The PDK used here is ASAP7 with modified .lib files: the timing, capacitance and power values were changed, while the .lef, .gds and wire RC files are unchanged. All results below are for the modified .lib, and differ from what the original PDK gives.

===== config.mk =====
export PLATFORM = asap7
export DESIGN_NAME = program_loader
export DESIGN_NICKNAME = d
export VERILOG_FILES = /design/src/rtl/program_loader.sv
export SDC_FILE = /design/constraint.sdc
export NUM_CORES = 1
export LEC_CHECK = 0
export ABC_AREA = 1
export BC_NLDM_LIB_FILES = /design/modified/asap7sc7p5t_AO_RVT_FF_nldm_211120.lib /design/modified/asap7sc7p5t_INVBUF_RVT_FF_nldm_220122.lib /design/modified/asap7sc7p5t_OA_RVT_FF_nldm_211120.lib /design/modified/asap7sc7p5t_SIMPLE_RVT_FF_nldm_211120.lib /design/modified/asap7sc7p5t_SEQ_RVT_FF_nldm_220123.lib
export BUFFER_PORTS_ARGS = -buffer_cell BUFx2_ASAP7_75t_R
export CAP_MARGIN = 0
export CORE_MARGIN = 1
export CORE_UTILIZATION = 40
export CORNER = BC
export DETAILED_ROUTE_END_ITERATION = 8
export MAX_ROUTING_LAYER = M5
export PLACE_DENSITY = 0.59
export REMOVE_ABC_BUFFERS = 1
export SLEW_MARGIN = 25
export SYNTH_ARGS = -nofsm -noshare
export SYNTH_HDL_FRONTEND = slang
export SYNTH_SLANG_ARGS = --single-unit
export TNS_END_PERCENT = 50

===== constraint.sdc =====
# times in ps, capacitances in fF
create_clock -name clk -period 330 [get_ports clk]
set_input_delay 33 -clock clk [delete_from_list [all_inputs] [get_ports clk]]
set_output_delay 33 -clock clk [all_outputs]
set_load 2 [all_outputs]

===== src/rtl/program_loader.sv =====
// Purpose: loads a program image from a valid/ready beat stream into a memory write port, optionally zero-filling all cells first.
// Latency: a beat accepted in cycle N is written in cycle N+1; each zero-fill write appears one cycle after its CLEAR cycle.
// Backpressure: in_ready is high only in LOAD; no stalls inside LOAD; beats offered outside LOAD wait until in_ready.
//
// Ports:
//   clk, reset            rising-edge clock, synchronous active-high reset
//   start, clear_first    session start (IDLE/DONE only) and zero-fill select
//   in_valid/in_data/in_last/in_ready   upstream beat handshake
//   mem_write_address/data/enable       registered memory write port
//   busy, done, overflow, word_count    session status
module program_loader #(
    parameter int CELL_COUNT = 256,
    parameter int LINE_WIDTH = 4,
    parameter int ADDR_WIDTH = 8
) (
    input  logic                  clk,
    input  logic                  reset,
    input  logic                  start,
    input  logic                  clear_first,
    input  logic                  in_valid,
    input  logic [LINE_WIDTH-1:0] in_data,
    input  logic                  in_last,
    output logic                  in_ready,
    output logic [ADDR_WIDTH-1:0] mem_write_address,
    output logic [LINE_WIDTH-1:0] mem_write_data,
    output logic                  mem_write_enable,
    output logic                  busy,
    output logic                  done,
    output logic                  overflow,
    output logic [ADDR_WIDTH:0]   word_count
);

    typedef enum logic [1:0] {
        ST_IDLE  = 2'd0,
        ST_CLEAR = 2'd1,
        ST_LOAD  = 2'd2,
        ST_DONE  = 2'd3
    } state_t;

    localparam logic [ADDR_WIDTH-1:0] LAST_ADDR = ADDR_WIDTH'(CELL_COUNT - 1);

    state_t                state_q, state_d;
    logic [ADDR_WIDTH-1:0] addr_q, addr_d;
    logic [ADDR_WIDTH:0]   word_count_q, word_count_d;
    logic                  overflow_q, overflow_d;
    logic                  in_ready_q, in_ready_d;
    logic                  mem_we_q, mem_we_d;
    logic [ADDR_WIDTH-1:0] mem_addr_q, mem_addr_d;
    logic [LINE_WIDTH-1:0] mem_data_q, mem_data_d;

    logic accept;
    logic at_last_cell;

    assign accept       = in_valid & in_ready_q;
    assign at_last_cell = (addr_q == LAST_ADDR);

    // State and datapath registers. Reset clears mem_we_q, so any write
    // that was about to be issued is dropped.
    always_ff @(posedge clk) begin
        if (reset) begin
            state_q      <= ST_IDLE;
            addr_q       <= '0;
            word_count_q <= '0;
            overflow_q   <= 1'b0;
            in_ready_q   <= 1'b0;
            mem_we_q     <= 1'b0;
            mem_addr_q   <= '0;
            mem_data_q   <= '0;
        end else begin
            state_q      <= state_d;
            addr_q       <= addr_d;
            word_count_q <= word_count_d;
            overflow_q   <= overflow_d;
            in_ready_q   <= in_ready_d;
            mem_we_q     <= mem_we_d;
            mem_addr_q   <= mem_addr_d;
            mem_data_q   <= mem_data_d;
        end
    end

    // Next-state logic.
    always_comb begin
        state_d = state_q;
        case (state_q)
            ST_IDLE, ST_DONE: begin
                if (start) begin
                    state_d = clear_first ? ST_CLEAR : ST_LOAD;
                end
            end
            ST_CLEAR: begin
                if (at_last_cell) begin
                    state_d = ST_LOAD;
                end
            end
            ST_LOAD: begin
                // Either the program ends or memory is full; the counter never wraps.
                if (accept && (in_last || at_last_cell)) begin
                    state_d = ST_DONE;
                end
            end
            default: state_d = ST_IDLE;
        endcase
    end

    // Datapath next values: counter, word count, overflow and the write port.
    always_comb begin
        addr_d       = addr_q;
        word_count_d = word_count_q;
        overflow_d   = overflow_q;
        mem_we_d     = 1'b0;
        mem_addr_d   = mem_addr_q;
        mem_data_d   = mem_data_q;
        // in_ready is registered so it is high exactly while state_q is LOAD.
        in_ready_d   = (state_d == ST_LOAD);

        case (state_q)
            ST_IDLE, ST_DONE: begin
                if (start) begin
                    addr_d       = '0;
                    word_count_d = '0;
                    overflow_d   = 1'b0;
                end
            end
            ST_CLEAR: begin
                mem_we_d   = 1'b1;
                mem_addr_d = addr_q;
                mem_data_d = '0;
                addr_d     = at_last_cell ? '0 : addr_q + 1'b1;
            end
            ST_LOAD: begin
                if (accept) begin
                    mem_we_d     = 1'b1;
                    mem_addr_d   = addr_q;
                    mem_data_d   = in_data;
                    word_count_d = word_count_q + 1'b1;
                    if (at_last_cell) begin
                        // Hold the counter at the top cell; flag overflow if the
                        // program was not complete.
                        overflow_d = ~in_last;
                    end else begin
                        addr_d = addr_q + 1'b1;
                    end
                end
            end
            default: ;
        endcase
    end

    // Output decode.
    always_comb begin
        busy              = (state_q == ST_CLEAR) || (state_q == ST_LOAD);
        done              = (state_q == ST_DONE);
        in_ready          = in_ready_q;
        overflow          = overflow_q;
        word_count        = word_count_q;
        mem_write_enable  = mem_we_q;
        mem_write_address = mem_addr_q;
        mem_write_data    = mem_data_q;
    end

endmodule


===== asap7_excerpts/config.mk =====
# From asap7/config.mk (excerpt)
# The design's config.mk overrides what is set with ?=.
export DONT_USE_CELLS          = *x1p*_ASAP7* *xp*_ASAP7*
export DONT_USE_CELLS          += SDF* ICG*
export IO_PLACER_H             ?= M4
export IO_PLACER_V             ?= M5
export MIN_ROUTING_LAYER       ?= M2
export MIN_CLK_ROUTING_LAYER   ?= M4
export MAX_ROUTING_LAYER       ?= M7

===== asap7_excerpts/tech.lef =====
# From asap7/lef/asap7_tech_1x_201209.lef (excerpt)
LAYER M1
  TYPE ROUTING ;
  DIRECTION VERTICAL ;
  PITCH 0.036 ;
  WIDTH 0.018 ;
END M1
LAYER M2
  TYPE ROUTING ;
  DIRECTION HORIZONTAL ;
  WIDTH 0.018 ;
  PITCH 0.045 0.036 ;
END M2
LAYER M3
  TYPE ROUTING ;
  DIRECTION VERTICAL ;
  PITCH 0.036 ;
  WIDTH 0.018 ;
END M3
LAYER M4
  TYPE ROUTING ;
  DIRECTION HORIZONTAL ;
  PITCH 0.048 ;
  WIDTH 0.024 ;
END M4
LAYER M5
  TYPE ROUTING ;
  DIRECTION VERTICAL ;
  PITCH 0.048 ;
  WIDTH 0.024 ;
END M5
LAYER M6
  TYPE ROUTING ;
  DIRECTION HORIZONTAL ;
  PITCH 0.064 ;
  WIDTH 0.032 ;
END M6
LAYER M7
  TYPE ROUTING ;
  DIRECTION VERTICAL ;
  PITCH 0.064 ;
  WIDTH 0.032 ;
  TYPE ROUTING ;
  DIRECTION VERTICAL ;
END M7
# From asap7/lef/asap7sc7p5t_28_R_1x_220121a.lef (excerpt)
SITE asap7sc7p5t
  CLASS CORE ;
  SIZE 0.054 BY 0.270 ;
END asap7sc7p5t

===== asap7_excerpts/setRC.tcl =====
# From asap7/setRC.tcl (excerpt)
# kohm/um and fF/um, for estimates until the routed wires are extracted.
set_layer_rc -layer M2 -resistance 4.62311E-02 -capacitance 1.84542E-01
set_layer_rc -layer M3 -resistance 3.63251E-02 -capacitance 1.53955E-01
set_layer_rc -layer M4 -resistance 2.03083E-02 -capacitance 1.89434E-01
set_layer_rc -layer M5 -resistance 1.93005E-02 -capacitance 1.71593E-01
set_layer_rc -layer M6 -resistance 1.18619E-02 -capacitance 1.76146E-01
set_layer_rc -layer M7 -resistance 1.25311E-02 -capacitance 1.47030E-01
set_wire_rc -signal -resistance 3.23151E-02 -capacitance 1.73323E-01
set_wire_rc -clock -resistance 5.13971E-02 -capacitance 1.44549E-01

===== asap7_excerpts/modified/cells.lib =====
/* modified .lib (not the original values) */
/* Excerpt of the modified library that the flow read. Cells: for some kinds of gate, the type with
   the most instances after synthesis of the first run. Some cells of the worst setup path after
   synthesis of the first run are included. Some of that path's arcs have their delay table, with
   only the index points near the path's slews and loads. Of an arc's conditions, only those that
   set its delay on the path are kept. Further tables are examples, with their first few index
   points only. All files have the units and conditions of the first. Everything else is left out.
   */
/* /design/modified/asap7sc7p5t_AO_RVT_FF_nldm_211120.lib (modified) */
library (asap7sc7p5t_AO_RVT_FF_nldm_211120) {
  delay_model : table_lookup;
  capacitive_load_unit (1,ff);
  leakage_power_unit : "1pW";
  time_unit : "1ps";
  voltage_unit : "1V";
  nom_voltage : 0.77;
  lu_table_template (delay_template_7x7_x1) {
    variable_1 : input_net_transition;
    variable_2 : total_output_net_capacitance;
  }
  cell (AO21x2_ASAP7_75t_R) {
    area : 0.10206;
    pin (Y) {
      direction : output;
      function : "(A1 * A2) + (B)";
      max_capacitance : 92.16;
      timing () {
        related_pin : "B";
        timing_sense : positive_unate;
        timing_type : combinational;
        when : "(!A1 * A2)";
        cell_rise (delay_template_7x7_x1) {
          index_1 ("10, 20, 40");
          index_2 ("2.88, 5.76");
          values ( \
            "20.5112, 25.8287", \
            "23.9275, 29.262", \
            "28.5991, 34.0034" \
          );
        }
      }
    }
    pin (A1) {
      direction : input;
      capacitance : 0.749758;
      rise_capacitance : 0.749758;
      fall_capacitance : 0.741617;
    }
    pin (A2) {
      direction : input;
      capacitance : 0.769025;
      rise_capacitance : 0.768933;
      fall_capacitance : 0.769025;
    }
    pin (B) {
      direction : input;
      capacitance : 0.769331;
      rise_capacitance : 0.760625;
      fall_capacitance : 0.769331;
    }
  }
  cell (AOI21x1_ASAP7_75t_R) {
    area : 0.11664;
    leakage_power () {
      value : 127.652;
    }
    pin (Y) {
      direction : output;
      function : "(!A1 * !B) + (!A2 * !B)";
      max_capacitance : 23.04;
      timing () {
        related_pin : "B";
        timing_sense : negative_unate;
        timing_type : combinational;
        when : "(A1 * !A2)";
        cell_rise (delay_template_7x7_x1) {
          index_1 ("10, 20, 40");
          index_2 ("5.76, 11.52");
          values ( \
            "28.9185, 48.0718", \
            "33.1316, 52.1697", \
            "41.4863, 60.7006" \
          );
        }
      }
    }
    pin (A1) {
      direction : input;
      capacitance : 1.50015;
      rise_capacitance : 1.48017;
      fall_capacitance : 1.50015;
    }
    pin (A2) {
      direction : input;
      capacitance : 1.31862;
      rise_capacitance : 1.3175;
      fall_capacitance : 1.31862;
    }
    pin (B) {
      direction : input;
      capacitance : 1.50236;
      rise_capacitance : 1.50236;
      fall_capacitance : 1.49935;
    }
  }
}
/* /design/modified/asap7sc7p5t_INVBUF_RVT_FF_nldm_220122.lib (modified) */
library (asap7sc7p5t_INVBUF_RVT_FF_nldm_211120) {
  lu_table_template (delay_template_7x7_x1) {
    variable_1 : input_net_transition;
    variable_2 : total_output_net_capacitance;
  }
  power_lut_template (power_template_7x7_x1) {
    variable_1 : input_transition_time;
    variable_2 : total_output_net_capacitance;
  }
  cell (BUFx2_ASAP7_75t_R) {
    area : 0.0729;
    leakage_power () {
      value : 169.608;
    }
    pin (Y) {
      direction : output;
      function : "A";
      max_capacitance : 92.16;
      timing () {
        related_pin : "A";
        timing_sense : positive_unate;
        timing_type : combinational;
        cell_rise (delay_template_7x7_x1) {
          index_1 ("5, 10");
          index_2 ("1.44, 2.88, 5.76");
          values ( \
            "18.4795, 21.81, 27.7155", \
            "20.7, 24.0219, 29.9311" \
          );
        }
      }
    }
    pin (A) {
      direction : input;
      capacitance : 0.530879;
      rise_capacitance : 0.530879;
      fall_capacitance : 0.53057;
    }
  }
  cell (INVx1_ASAP7_75t_R) {
    area : 0.04374;
    leakage_power () {
      value : 38.161;
    }
    pin (Y) {
      direction : output;
      function : "!A";
      max_capacitance : 46.08;
      internal_power () {
        related_pin : "A";
        rise_power (power_template_7x7_x1) {
          index_1 ("5, 10");
          index_2 ("0.72, 1.44");
          values ( \
            "0.149869, 0.154352", \
            "0.144299, 0.146996" \
          );
        }
      }
    }
    pin (A) {
      direction : input;
      capacitance : 0.635856;
      rise_capacitance : 0.635821;
      fall_capacitance : 0.635856;
    }
  }
  cell (INVx4_ASAP7_75t_R) {
    area : 0.08748;
    pin (Y) {
      direction : output;
      function : "!A";
      max_capacitance : 184.32;
      timing () {
        related_pin : "A";
        timing_sense : negative_unate;
        timing_type : combinational;
        cell_fall (delay_template_7x7_x1) {
          index_1 ("80, 160");
          index_2 ("5.76, 11.52, 23.04");
          values ( \
            "24.564, 36.2795, 54.2484", \
            "30.5446, 46.1283, 69.9911" \
          );
        }
      }
    }
    pin (A) {
      direction : input;
      capacitance : 2.41177;
      rise_capacitance : 2.41177;
      fall_capacitance : 2.40834;
    }
  }
}
/* /design/modified/asap7sc7p5t_OA_RVT_FF_nldm_211120.lib (modified) */
library (asap7sc7p5t_OA_RVT_FF_nldm_211120) {
  lu_table_template (delay_template_7x7_x1) {
    variable_1 : input_net_transition;
    variable_2 : total_output_net_capacitance;
  }
  power_lut_template (power_template_7x7_x1) {
    variable_1 : input_transition_time;
    variable_2 : total_output_net_capacitance;
  }
  cell (OA21x2_ASAP7_75t_R) {
    area : 0.10206;
    leakage_power () {
      value : 258.097;
    }
    pin (Y) {
      direction : output;
      function : "(A1 * B) + (A2 * B)";
      max_capacitance : 92.16;
      internal_power () {
        related_pin : "B";
        when : "(!A1 * A2)";
        rise_power (power_template_7x7_x1) {
          index_1 ("5, 10");
          index_2 ("1.44, 2.88, 5.76");
          values ( \
            "0.121605, 0.127233, 0.133504", \
            "0.118301, 0.123555, 0.130159" \
          );
        }
      }
    }
    pin (A1) {
      direction : input;
      capacitance : 0.568888;
      rise_capacitance : 0.56131;
      fall_capacitance : 0.568888;
    }
    pin (A2) {
      direction : input;
      capacitance : 0.596611;
      rise_capacitance : 0.596611;
      fall_capacitance : 0.596547;
    }
    pin (B) {
      direction : input;
      capacitance : 0.585415;
      rise_capacitance : 0.585415;
      fall_capacitance : 0.578912;
    }
  }
  cell (OAI21x1_ASAP7_75t_R) {
    area : 0.11664;
    pin (Y) {
      direction : output;
      function : "(!A1 * !A2) + (!B)";
      max_capacitance : 46.08;
      timing () {
        related_pin : "A2";
        timing_sense : negative_unate;
        timing_type : combinational;
        cell_rise (delay_template_7x7_x1) {
          index_1 ("20, 40");
          index_2 ("1.44, 2.88");
          values ( \
            "15.7413, 20.6748", \
            "19.5892, 25.3054" \
          );
        }
      }
    }
    pin (A1) {
      direction : input;
      capacitance : 1.14007;
      rise_capacitance : 1.14007;
      fall_capacitance : 1.12693;
    }
    pin (A2) {
      direction : input;
      capacitance : 0.992606;
      rise_capacitance : 0.991401;
      fall_capacitance : 0.992606;
    }
    pin (B) {
      direction : input;
      capacitance : 1.26858;
      rise_capacitance : 1.26801;
      fall_capacitance : 1.26858;
    }
  }
}
/* /design/modified/asap7sc7p5t_SIMPLE_RVT_FF_nldm_211120.lib (modified) */
library (asap7sc7p5t_SIMPLE_RVT_FF_nldm_250407) {
  lu_table_template (delay_template_7x7) {
    variable_1 : input_net_transition;
    variable_2 : total_output_net_capacitance;
  }
  cell (AND2x2_ASAP7_75t_R) {
    area : 0.08748;
    cell_leakage_power : 125.204;
    leakage_power () {
      value : 125.204;
    }
    pin (Y) {
      direction : output;
      function : "(A * B)";
      max_capacitance : 92.16;
      timing () {
        related_pin : "A";
        timing_sense : positive_unate;
        timing_type : combinational;
        cell_rise (delay_template_7x7) {
          index_1 ("5, 10, 20");
          index_2 ("1.44, 2.88");
          values ( \
            "18.9111, 22.1493", \
            "20.1734, 23.4085", \
            "22.4261, 25.6784" \
          );
        }
      }
    }
    pin (A) {
      direction : input;
      capacitance : 0.576838;
      rise_capacitance : 0.576838;
      fall_capacitance : 0.565321;
    }
    pin (B) {
      direction : input;
      capacitance : 0.588551;
      rise_capacitance : 0.587662;
      fall_capacitance : 0.588551;
    }
  }
  cell (NAND2x1_ASAP7_75t_R) {
    area : 0.08748;
    cell_leakage_power : 172.334;
    leakage_power () {
      value : 172.334;
    }
    pin (Y) {
      direction : output;
      function : "(!A) + (!B)";
      max_capacitance : 46.08;
    }
    pin (A) {
      direction : input;
      capacitance : 0.971082;
      rise_capacitance : 0.971082;
      fall_capacitance : 0.940779;
    }
    pin (B) {
      direction : input;
      capacitance : 0.972495;
      rise_capacitance : 0.971046;
      fall_capacitance : 0.972495;
    }
  }
  cell (NAND2x2_ASAP7_75t_R) {
    area : 0.1458;
    pin (Y) {
      direction : output;
      function : "(!A) + (!B)";
      max_capacitance : 92.16;
      timing () {
        related_pin : "B";
        timing_sense : negative_unate;
        timing_type : combinational;
        cell_rise (delay_template_7x7) {
          index_1 ("20, 40");
          index_2 ("1.44, 2.88, 5.76");
          values ( \
            "15.3572, 19.5768, 26.3012", \
            "20.3408, 25.8255, 34.6519" \
          );
        }
      }
    }
    pin (A) {
      direction : input;
      capacitance : 1.88918;
      rise_capacitance : 1.88918;
      fall_capacitance : 1.83257;
    }
    pin (B) {
      direction : input;
      capacitance : 1.99958;
      rise_capacitance : 1.99616;
      fall_capacitance : 1.99958;
    }
  }
  cell (NOR2x1_ASAP7_75t_R) {
    area : 0.08748;
    cell_leakage_power : 68.3506;
    leakage_power () {
      value : 68.3506;
    }
    pin (Y) {
      direction : output;
      function : "(!A * !B)";
      max_capacitance : 46.08;
    }
    pin (A) {
      direction : input;
      capacitance : 1.04586;
      rise_capacitance : 1.01064;
      fall_capacitance : 1.04586;
    }
    pin (B) {
      direction : input;
      capacitance : 1.06002;
      rise_capacitance : 1.06002;
      fall_capacitance : 1.05814;
    }
  }
  cell (NOR2x2_ASAP7_75t_R) {
    area : 0.1458;
    pin (Y) {
      direction : output;
      function : "(!A * !B)";
      max_capacitance : 92.16;
      timing () {
        related_pin : "B";
        timing_sense : negative_unate;
        timing_type : combinational;
        cell_fall (delay_template_7x7) {
          index_1 ("10, 20, 40, 80");
          index_2 ("1.44, 2.88");
          values ( \
            "11.9637, 15.25", \
            "14.8321, 19.178", \
            "18.6699, 24.3192", \
            "23.7752, 31.1964" \
          );
        }
      }
    }
    pin (A) {
      direction : input;
      capacitance : 2.02398;
      rise_capacitance : 1.95723;
      fall_capacitance : 2.02398;
    }
    pin (B) {
      direction : input;
      capacitance : 2.13752;
      rise_capacitance : 2.13752;
      fall_capacitance : 2.13347;
    }
  }
  cell (OR4x1_ASAP7_75t_R) {
    area : 0.10206;
    cell_leakage_power : 170.042;
    leakage_power () {
      value : 170.042;
    }
    pin (Y) {
      direction : output;
      function : "(A) + (B) + (C) + (D)";
      max_capacitance : 46.08;
      timing () {
        related_pin : "A";
        timing_sense : positive_unate;
        timing_type : combinational;
        cell_rise (delay_template_7x7) {
          index_1 ("5, 10, 20");
          index_2 ("0.72, 1.44");
          values ( \
            "13.2912, 16.0355", \
            "15.1903, 17.9379", \
            "17.8081, 20.6105" \
          );
        }
      }
    }
    pin (A) {
      direction : input;
      capacitance : 0.630653;
      rise_capacitance : 0.630653;
      fall_capacitance : 0.629165;
    }
    pin (B) {
      direction : input;
      capacitance : 0.589099;
      rise_capacitance : 0.578058;
      fall_capacitance : 0.589099;
    }
    pin (C) {
      direction : input;
      capacitance : 0.587841;
      rise_capacitance : 0.575679;
      fall_capacitance : 0.587841;
    }
    pin (D) {
      direction : input;
      capacitance : 0.605225;
      rise_capacitance : 0.592003;
      fall_capacitance : 0.605225;
    }
  }
  cell (XOR2x2_ASAP7_75t_R) {
    area : 0.16038;
    cell_leakage_power : 279.164;
    leakage_power () {
      value : 279.164;
    }
    pin (Y) {
      direction : output;
      function : "(A * !B) + (!A * B)";
      max_capacitance : 92.16;
      timing () {
        related_pin : "A";
        timing_sense : non_unate;
        timing_type : combinational;
        cell_rise (delay_template_7x7) {
          index_1 ("5, 10");
          index_2 ("1.44, 2.88, 5.76");
          values ( \
            "21.3585, 23.7489, 27.8181", \
            "22.7152, 25.1094, 29.1778" \
          );
        }
      }
    }
    pin (A) {
      direction : input;
      capacitance : 0.906202;
      rise_capacitance : 0.836034;
      fall_capacitance : 0.906202;
    }
    pin (B) {
      direction : input;
      capacitance : 0.984383;
      rise_capacitance : 0.984383;
      fall_capacitance : 0.978432;
    }
  }
}
/* /design/modified/asap7sc7p5t_SEQ_RVT_FF_nldm_220123.lib (modified) */
library (asap7sc7p5t_SEQ_RVT_FF_nldm_220123) {
  lu_table_template (delay_template_7x7) {
    variable_1 : input_net_transition;
    variable_2 : total_output_net_capacitance;
  }
  power_lut_template (passive_power_template_7x1) {
    variable_1 : input_transition_time;
  }
  cell (DFFHQNx1_ASAP7_75t_R) {
    area : 0.2916;
    leakage_power () {
      value : 305.917;
    }
    pin (QN) {
      direction : output;
      function : "IQN";
      max_capacitance : 46.08;
      timing () {
        related_pin : "CLK";
        timing_sense : non_unate;
        timing_type : rising_edge;
        cell_rise (delay_template_7x7) {
          index_1 ("5, 10");
          index_2 ("2.88, 5.76");
          values ( \
            "66.3513, 80.5732", \
            "68.7526, 83.0065" \
          );
        }
      }
    }
    pin (CLK) {
      direction : input;
      capacitance : 0.621192;
      rise_capacitance : 0.615764;
      fall_capacitance : 0.621192;
      internal_power () {
        when : "(!D * !QN)";
        fall_power (passive_power_template_7x1) {
          index_1 ("5, 10");
          values ( \
            "0.510957, 0.506832" \
          );
        }
      }
    }
    pin (D) {
      direction : input;
      capacitance : 0.739406;
      rise_capacitance : 0.739406;
      fall_capacitance : 0.736915;
    }
    ff (IQN,IQNN) {
      clocked_on : "CLK";
      next_state : "!D";
    }
  }
}

Results with the modified .lib:
Word-level counts from Yosys, hierarchy flattened
Index checks and enable logic that the tools add are counted.

cells by class
  add/subtract/negate cells = 2
  mux-type cells = 23
  reduce and logical (&&, ||, !) cells = 11
  bitwise logic cells = 2
  equality and inequality tests = 9

operator list
  kind                 number
  $mux 8               5
  $pmux 8 s3           1
  $mux 9               2
  $pmux 9 s2           1
  $pmux 8 s2           1
  $add 9x1->9 const B  1
  $add 8x1->8 const B  1
  $eq 8x8->1 const B   1
  $mux 2               4
  $ne 2x2->1 const B   4
  $pmux 4 s2           1
  $eq 2x2->1 const B   3
  $pmux 2 s3           1
  $reduce_and 3->1     2
  $mux 1               4
  $mux 4               1
  $pmux 1 s2           2
  $reduce_and 4->1     1
  $reduce_bool 2->1    2
  $eq 2x1->1 const B   1
  $logic_not 2->1      1
  $logic_or 1x1->1     2
  $reduce_and 2->1     1
  $reduce_or 2->1      1
  3 further kinds      3

storage, ports and cells
  logic and storage cells = 55
  register bits = 34
  bits of input ports = 10
  output and inout port bits = 26

Longest topological paths before layout
Gate-level depths: netlist of the first run.

  word-level depth = 6
  depth in mapped cells = 8
  gate-level depth less buffers = 8

Least setup slack after synthesis of the first run
No wires, ideal clock.

  path kind = reg2reg
  start = register state_q[1]
  end = register addr_q[2]
  data required time = 309.7 ps
  setup time = 20.3 ps
  buffers on the path = 0
  clock period less this slack = 280.3 ps
  stages on the path, launching flop included = 9
  slack = 49.7 ps
  arrival = 260.1 ps
  cell sequence = DFFHQNx1 -> INVx2 -> NAND2x2 -> AO21x2 -> OAI21x1 -> AOI21x1 -> INVx4 -> OAI21x1 -> NOR2x2

on the way
  word-level cells in the longest chain between the ends = 4
  elaborated cells between the ends (all ways) = 10
  classes of those cells = eq/ne (6); mux (1); reduce/logical (3)

RTL lines
  element                                        line  source
  start, declared                                42    state_t state_q, state_d;
  start signal, assigned                         70    state_q <= state_d;
  $eq 2x2->1 or $logic_not 2->1 (tied branches)  116   case (state_q)
  $reduce_or 2->1                                116
  $ne 2x2->1 (no source line)                    n/a
  $reduce_and 3->1 (no source line)              n/a
  end signal, assigned                           71    addr_q <= addr_d;
  end, declared                                  43    logic [ADDR_WIDTH-1:0] addr_q, addr_d;

Parallel ways exist; a longest one is shown, timed or not.
A chain may end at the register's enable or synchronous reset.

Worst setup path in the final report of the first run
  start = register state_q[0]
  end = register addr_q[6]

Same word-level chain as after synthesis.

Cells and area after synthesis of the first run, for the excerpt's cell types
cells by type
  cell type         number  total area (µm²)
  INVx1             43      1.881
  DFFHQNx1          34      9.914
  OA21x2            20      2.041
  AOI21x1           16      1.866
  NAND2x1           14      1.225
  NOR2x1            12      1.050
  OAI21x1           10      1.166
  AND2x2            10      0.875
  NOR2x2            4       0.583
  BUFx2             4       0.292
  XOR2x2            3       0.481
  NAND2x2           3       0.437
  OR4x1             2       0.204
  AO21x2            1       0.102
  INVx4             1       0.087
  other types (12)  36      3.660
  total             213     25.865

Cell delays on the worst setup path before layout of the first run
No wires, ideal clock.

launch
  path kind = reg2reg
  clock arrival at the launching flip-flop = 0.0 ps

arc by arc
  cell type  pins       edges         input slew (ps)  load capacitance (fF)  arc delay (ps)
  DFFHQNx1   CLK -> QN  rise -> rise  0.0              3.21                   65.6
  INVx2      A -> Y     rise -> fall  43.3             3.62                   22.1
  NAND2x2    B -> Y     fall -> rise  27.5             3.72                   24.1
  AO21x2     B -> Y     rise -> rise  28.2             2.90                   25.9
  OAI21x1    B -> Y     rise -> fall  17.4             2.14                   15.7
  AOI21x1    B -> Y     fall -> rise  20.0             9.83                   46.6
  INVx4      A -> Y     rise -> fall  82.0             5.90                   25.0
  OAI21x1    A2 -> Y    fall -> rise  34.3             2.14                   21.2
  NOR2x2     B -> Y     rise -> fall  28.2             0.74                   14.0

end of the path
  arrival = 260.1 ps
  data required time = 309.7 ps
  slack = 49.7 ps

Results with the modified .lib:
==> results.py, run 1 <==
metrics = {
    "routing": {
        "m3_length_um": 209,
        "dr_wl_m4_um": 25,
        "wl_per_cell_um": 1.47,
        "via_count": 1766,
        "vias_per_cell": 5.66,
        "drcViolationCount": 0,
        "drt_iter0_markers": 9,
        "wl_m2_um": 204,
        "drt_pass1_iterations": 2,
        "drtAntennaViolNets": 0,
        "routed_wirelength_um": 459,
    },
    "global_route": {
        "grt-ovfl-total": 0,
        "grt_pass1_wl_um": 763,
        "grtUsageTotal": 0.0785,
        "grt_max_degree": 21,
        "grt_pass1_vias": 1709,
    },
    "cts": {
        "cts_sinks": 34,
        "post-cts-setup-buffer-count": 0,
        "clk_pin_slew_ps": 34,
        "cts_buffers": 5,
        "root_buffer": "BUFx2",
        "htree_levels": 2,
        "cts_max_path_buffers": 2,
        "cts_tree": "done",
        "clk_latency_ps": 57,
    },
    "synth": {
        "syn_area_um2": 25.9,
        "ys_warn_count": 1,
        "synth_top_area_frac": 0.383,
        "yosys.area.top_type": "DFFHQNx1",
        "yosysMostFrequentCell": "INVx1",
        "synth_seq_area_share": 0.383,
        "synthCells": 213,
        "syn_avg_cell_area_um2": 0.121,
        "ys_top_cells_by_area": "DFFHQNx1, OA21x2, INVx1",
        "synth_common_cells": "INVx1, DFFHQNx1, OA21x2",
        "dominantRegCellSynth": "DFFHQNx1",
        "ys_seq_elements": 34,
        "ys_async_sr_fraction": 0,
        "synth.distinct_cells": 27,
    },
    "power_and_ir_drop": {
        "p_sw_frac": 0.439,
        "clkPwrFrac": 0.210,
        "power_density_nw_per_um2": 11800,
        "p_int_uw": 202,
        "comb_power_share": 0.409,
        "vdd_ir_drop_max_mv": 2.13,
        "seqPwrFrac": 0.381,
        "power_leakage_uw": 0.0347,
        "p_sw_uw": 158,
    },
    "sta": {
        "max_slew_margin": 0.747,
        "period_needed_ps": 306,
        "tightest_slew_ps": 81.0,
        "final.setup_skew_ps": 5.20,
        "rsz0062_at_grt": "no",
        "fmax_mhz": 3270,
        "hold_viol": 0,
        "drv_slew": 0,
        "finalSetupViolations": 0,
        "period_share": 0.927,
        "setup-tns-final_ps": 0,
        "hold_ws_ps": 2.59,
    },
    "critical_path": {
        "crit_path_start_kind": "flop",
        "cp.arrival_ps": 346,
        "crit_path_end_kind": "flop",
        "slowest_stage": "DFFHQNx1",
        "required_ps": 370,
        "r2r_setup_slack_ps": 24,
        "critical_path_class": "reg2reg",
        "path_common_cell": "AOI21x1",
        "critPathTopFamily": "compound AO/OA/AOI/OAI gates",
        "cp_max_fo": 7,
        "critPathMaxStageDelay_ps": 96,
        "cp_cell_sequence": "NAND2x2 > AO21x2 > OAI21x1 > AOI21x1 > BUFx3 > AOI21x1 > NOR2x2",
        "crit_buf_inv": 1,
    },
    "placed_design": {
        "dp.final_hpwl_um": 369,
        "globalplace.congestion": 0.553,
        "io_buffers": 35,
        "placed_cell_area_um2": 29.9,
    },
    "finish": {
        "fin_nets": 264,
        "num_antenna_cells": 0,
        "design_area_um2": 30.5,
        "drive_above_1_share": 0.382,
        "final_util": 0.487,
        "syn_to_final_growth_pct": 17.8,
        "nFillCells": 377,
    },
    "hold_path": {
        "hold_class": "in2reg",
    },
    "floorplanning": {
        "io_pins": 36,
        "die_x_um": 10.0,
        "die_height_um": 10.0,
        "core_area_um2": 62.6,
        "start_util": 0.413,
        "rows": 29,
        "die-area_um2": 101,
    },
    "job": {
        "maxCapViolations": 0,
    },
    "status": {
        "status": "finished, final reports clean",
    },
}
## area by class of cell
cell class	count	area [um^2]	area share
Timing Repair Buffer	40	2.97	0.0977
Clock inverter	2	0.0875	0.00287
Tap cell	58	1.69	0.0555
Inverter	48	2.25	0.0737
Multi-Input combinational cell	125	13.2	0.433
Sequential cell	34	9.91	0.326
Clock buffer	5	0.365	0.0120
## sequential cells by signal (all words and copies together), names as in the netlist
signal and flops:
state_q 2, overflow 1, addr_q 8, mem_write_enable 1
in_ready 1, word_count 9, mem_write_data 4, mem_write_address 8
## worst paths after layout
check	cells after the start	end	start
max	7	addr_q[6]	state_q[0]
min	3	state_q[0]	in_last
max reg2reg	7	addr_q[6]	state_q[0]
min reg2reg	1	word_count[3]	word_count[3]
## what timing repair did
item,in CTS,in global routing
hold buffers,1,0
endpoints found under the hold margin,5,0
resized for setup,0,0
## power groups by stage
| stage | Combinational, uW | Clock [uW] | Sequential [uW] |
|---|---|---|---|
| 2_1_floorplan | 110 | 0 | 142 |
| 3_3_place_gp | 149 | 0 | 141 |
| 3_5_place_dp | 148 | 0 | 141 |
| 4_1_cts | 149 | 77.3 | 137 |
| 5_1_grt | 156 | 81.7 | 138 |
| 6_report | 147 | 75.5 | 137 |
## logic make-up (layout without fill, tap and decap cells)
logic type      count (synthesis)  after routing  synth area share
compound gates                 65             65             0.271
xor+xnor                        5              5            0.0310
buf+inv                        54             95             0.107
simple gates                   55             55             0.207
flops                          34             34             0.383
## stage by stage
step	std cells	total power (uW)	setup slack [ps]
floorplan	207	252	28.1
finish	312	359	24.0
global route	312	375	13.4
global placement	304	290	36.0
CTS	312	363	22.6
detailed placement	304	290	31.5
## routing by layer
layer / track usage / up-vias / share of wire
M5: 0.0238 / 0 / 0.044
M7: - / - / 0
M1: - / 753 / -
M6: - / 0 / 0
M3: 0.113 / 69 / 0.46
M4: 0.0212 / 29 / 0.054
M2: 0.138 / 915 / 0.44
## placed cells by master (no fill, tap or decap)
| cell type | count |
|---|---|
| INVx4 | 1 |
| AND3x1 | 5 |
| NAND2x1 | 14 |
| DFFHQNx1 | 34 |
| OR4x1 | 2 |
| XOR2x2 | 3 |
| XNOR2x2 | 2 |
| NAND2x2 | 3 |
| AO21x2 | 1 |
| OR2x2 | 1 |
| OA21x2 | 20 |
| AND4x1 | 3 |
| BUFx3 | 4 |
| AO22x1 | 4 |
| OA211x2 | 3 |
| INVx5 | 1 |
| INVx2 | 3 |
| AO21x1 | 11 |
| AND2x2 | 10 |
| NAND3x1 | 1 |
| BUFx2 | 41 |
| OAI21x1 | 10 |
| INVx1 | 45 |
| NOR2x2 | 4 |
| AOI21x1 | 16 |
| NOR2x1 | 12 |
## tightest hold or removal path, stage by stage
cell and delay [ps]:
BUFx2 17, OAI21x1 15, AOI21x1 13
No activity file was read; power rests on OpenSTA's default activity.
==> run 2: changes to the inputs <==
SETUP_SLACK_MARGIN = 50.0   (was default)
SKIP_LAST_GASP = 1   (was default)
Results with the modified .lib:
==> results.py, run 2 (synthesis results as in run 1) <==
metrics = {
    "sta": {
        "rsz0062_at_grt": "yes",
        "drv_slew": 0,
        "final.setup_skew_ps": 5.42,
        "hold_viol": 0,
        "period_share": 0.837,
        "fmax_mhz": 3620,
        "tightest_slew_ps": 56.1,
        "setup-tns-final_ps": 0,
        "period_needed_ps": 276,
        "max_slew_margin": 0.825,
        "finalSetupViolations": 0,
    },
    "critical_path": {
        "required_ps": 375,
        "cp.arrival_ps": 322,
        "crit_path_end_kind": "flop",
        "r2r_cells": 7,
        "critical_path_class": "reg2reg",
        "cp_max_fo": 7,
        "r2r_setup_slack_ps": 54,
        "crit_path_start_kind": "flop",
    },
    "floorplanning": {
        "core_area_um2": 62.6,
        "io_pins": 36,
        "die_x_um": 10.0,
        "rows": 29,
        "die-area_um2": 101,
        "die_height_um": 10.0,
        "start_util": 0.413,
    },
    "global_route": {
        "grt_max_degree": 21,
        "grtUsageTotal": 0.0796,
        "grt_pass1_vias": 1746,
        "grt-ovfl-total": 0,
        "grt_pass1_wl_um": 776,
    },
    "finish": {
        "largest_reg_flops": 9,
        "drive_above_1_share": 0.427,
        "final_cell_mix": "INVx1, BUFx2, DFFHQNx1",
        "final_util": 0.507,
        "num_antenna_cells": 0,
        "design_area_um2": 31.8,
        "fin_nets": 277,
        "syn_to_final_growth_pct": 22.8,
        "final_common_cell": "INVx1",
    },
    "cts": {
        "clk_pin_slew_ps": 34,
        "root_buffer": "BUFx2",
        "cts_sinks": 34,
        "cts_buffers": 5,
        "cts_tree": "done",
        "htree_levels": 2,
        "cts_max_path_buffers": 2,
        "clk_latency_ps": 58,
    },
    "routing": {
        "via_count": 1844,
        "wl_per_cell_um": 1.46,
        "drtAntennaViolNets": 0,
        "drcViolationCount": 0,
        "drt_pass1_iterations": 2,
        "vias_per_cell": 5.67,
        "drt_iter0_markers": 12,
        "routed_wirelength_um": 475,
    },
    "hold_path": {
        "whs_path_depth": 3,
        "hold_class": "in2reg",
    },
    "placed_design": {
        "globalplace.congestion": 0.553,
        "io_buffers": 35,
        "dp.final_hpwl_um": 369,
        "placed_cell_area_um2": 29.9,
    },
    "job": {
        "maxCapViolations": 0,
    },
    "status": {
        "status": "finished, final reports clean",
    },
    "power_and_ir_drop": {
        "power_leakage_uw": 0.0374,
        "vdd_ir_drop_max_mv": 2.40,
        "power_density_nw_per_um2": 12100,
    },
}
-- run 2: where the power goes --
part,internal (uW),total (uW),switching (uW)
logic,70.7,172,102
clock network,20.0,75.5,55.4
registers,129,136,6.77
-- run 2: layout make-up --
| type | instances | area (um^2) |
|---|---|---|
| fillers | 378 | 30.8 |
| clock buffers | 5 | 0.365 |
| repair buffers | 53 | 4.17 |
| clock inverters | 2 | 0.0875 |
| inverters | 48 | 2.26 |
| well taps | 58 | 1.69 |
| flip-flops and latches | 34 | 9.93 |
| multi-input cells | 125 | 13.3 |
-- run 2: layer usage --
metal	share of wire	track usage	up-vias	wire [um]
M7	0	-	-	0
M3	0.46	0.116	64	220
M6	0	-	0	0
M5	0.042	0.0238	0	20
M2	0.44	0.138	974	209
M1	-	-	779	-
M4	0.051	0.0212	27	24
-- run 2: final timing paths --
| kind | startpoint | to |
|---|---|---|
| setup / recovery | state_q[1] | word_count[5] |
| hold / removal | in_last | state_q[0] |
| setup reg to reg | state_q[1] | word_count[5] |
| hold reg to reg | word_count[3] | word_count[3] |
-- run 2: through the flow --
stage | std cells | total power (uW) | worst slack [ps] | hold WS [ps]
after global routing | 325 | 400 | 42.1 | 1.19
after detailed placement | 304 | 290 | 31.5 | 63.0
final | 325 | 384 | 53.7 | 2.24
after CTS | 318 | 372 | 50.1 | 1.13
after global placement | 304 | 290 | 36.0 | 62.5
after floorplan | 207 | 252 | 28.1 | 24.3
-- run 2: critical path, stage by stage, from the launching register on --
cell      delay [ps]
DFFHQNx1          72
BUFx3             27
XNOR2x2           31
NAND2x1           33
NAND2x2           31
INVx2             24
AO21x1            22
AND3x1            23
-- run 2: timing repair --
item,CTS,global route
endpoints found under the hold margin,5,0
pin swaps,3,2
gates resized for setup,2,3
setup buffers,6,7
setup endpoints to repair,19,18
hold buffers,1,0
==> run 3: changes to the inputs <==
PLACE_DENSITY = 0.61   (was 0.59)
clock period = 220 ps   (was 330 ps; I/O delays follow)
Results with the modified .lib:
==> results.py, run 3 (synthesis results as in run 1) <==
metrics = {
    "routing": {
        "routed_wirelength_um": 490,
        "vias_per_cell": 5.41,
        "wl_per_cell_um": 1.33,
        "drt_iter0_markers": 35,
        "drt_pass1_iterations": 3,
        "via_count": 1992,
        "drcViolationCount": 0,
        "drtAntennaViolNets": 0,
    },
    "sta": {
        "max_slew_margin": 0.789,
        "drv_slew": 0,
        "fmax_mhz": 3770,
        "hold_ws_ps": 3.90,
        "final.setup_skew_ps": 6.52,
        "period_needed_ps": 266,
        "finalSetupViolations": 36,
        "hold_viol": 0,
        "tightest_slew_ps": 67.6,
        "worst_slack_ps": -45.5,
        "rsz0062_at_grt": "yes",
        "period_share": 1.21,
    },
    "critical_path": {
        "cp.arrival_ps": 304,
        "r2r_cells": 7,
        "required_ps": 259,
        "crit_path_start_kind": "flop",
        "reg2reg_from": "state_q[0]",
        "crit_path_end_kind": "flop",
        "setup.worst_path.start": "state_q[0]",
        "cp_max_fo": 7,
        "critical_path_class": "reg2reg",
    },
    "placed_design": {
        "dp.final_hpwl_um": 403,
        "placed_cells": 347,
        "globalplace.congestion": 0.543,
        "io_buffers": 35,
    },
    "floorplanning": {
        "die-area_um2": 101,
        "die_x_um": 10.0,
        "io_pins": 36,
        "die_height_um": 10.0,
        "core_area_um2": 62.6,
        "start_util": 0.413,
        "rows": 29,
    },
    "cts": {
        "htree_levels": 2,
        "clk_pin_slew_ps": 39,
        "root_buffer": "BUFx2",
        "cts_buffers": 5,
        "cts_tree": "done",
        "clk_latency_ps": 58,
        "cts_max_path_buffers": 2,
        "cts_sinks": 34,
    },
    "finish": {
        "nFillCells": 368,
        "final_common_cell": "BUFx3",
        "num_antenna_cells": 0,
        "final_cells": 368,
        "final_cell_mix": "BUFx3, BUFx2, INVx1",
        "syn_to_final_growth_pct": 39.7,
        "largest_reg_flops": 9,
        "drive_above_1_share": 0.529,
        "final_util": 0.577,
        "fin_nets": 320,
    },
    "status": {
        "failed_checks": "negative setup slack",
        "status": "finished, violations left",
    },
    "global_route": {
        "grt-ovfl-total": 0,
        "grt_pass1_vias": 1975,
        "grt_pass1_wl_um": 823,
        "grtUsageTotal": 0.0835,
        "grt_max_degree": 10,
    },
    "hold_path": {
        "whs_path_depth": 3,
        "hold_start": "in_valid",
        "hold_class": "in2reg",
    },
    "job": {
        "maxCapViolations": 0,
    },
    "power_and_ir_drop": {
        "vdd_ir_drop_max_mv": 4.20,
        "power_leakage_uw": 0.0478,
        "power_density_nw_per_um2": 17600,
    },
}
## run 3: layer usage
layer / wire length, um / vias to the layer above / GRT usage
M7: 0 / - / -
M6: 0 / 0 / -
M5: 21 / 0 / 0.0277
M4: 30 / 26 / 0.0224
M3: 216 / 67 / 0.118
M2: 222 / 1034 / 0.147
M1: - / 865 / -
## run 3: worst paths after layout
| path | end | slack, ps |
|---|---|---|
| worst max-delay path | addr_q[0] | -46 |
| worst max register to register | addr_q[0] | -46 |
| worst min register to register | mem_write_address[7] | 72 |
| worst min-delay path | mem_write_enable | 4 |
## run 3: what timing repair did
| action | 4_1_cts | 5_1_grt |
|---|---|---|
| setup buffers | 5 | 3 |
| pin swaps | 14 | 6 |
| endpoints found under the hold margin | 10 | 0 |
| setup endpoints to repair | 60 | 60 |
| resized for setup | 16 | 5 |
| hold buffers | 6 | 0 |
## run 3: layout make-up
| type | count | area, um^2 | area share |
|---|---|---|---|
| repair buffers | 96 | 8.28 | 0.229 |
| multi-input cells | 125 | 13.4 | 0.372 |
| inverters | 48 | 2.35 | 0.0650 |
| flip-flops and latches | 34 | 9.93 | 0.275 |
| clock buffers | 5 | 0.365 | 0.0101 |
| well taps | 58 | 1.69 | 0.0468 |
| clock inverters | 2 | 0.0875 | 0.00242 |
## run 3: report_power, final
part | leakage [uW] | total [uW] | switching, uW | internal, uW
combinational | 0.0360 | 317 | 166 | 151
sequential | 0.0114 | 204 | 10.1 | 194
clock | 0.000462 | 114 | 83.6 | 30.1
total | 0.0478 | 635 | 260 | 375
## run 3: metrics by stage
stage	total power (uW)	TNS (ps)	area, um^2	worst slack [ps]
6_report	635	-1151	36.1	-45.5
5_1_grt	659	-1438	36.1	-50.9
4_1_cts	623	-1111	35.6	-42.3
3_5_place_dp	490	-1040	33.9	-41.2
3_3_place_gp	489	-992	33.9	-39.0
2_1_floorplan	378	-1669	25.3	-81.9
## run 3: critical path: stages (launching register included)
cell and delay [ps]:
DFFHQNx2 90, XNOR2x2 32, INVx5 12, OAI21x1 18, AOI21x1 22, BUFx6f 31
OR2x2 27, AOI21x1 11
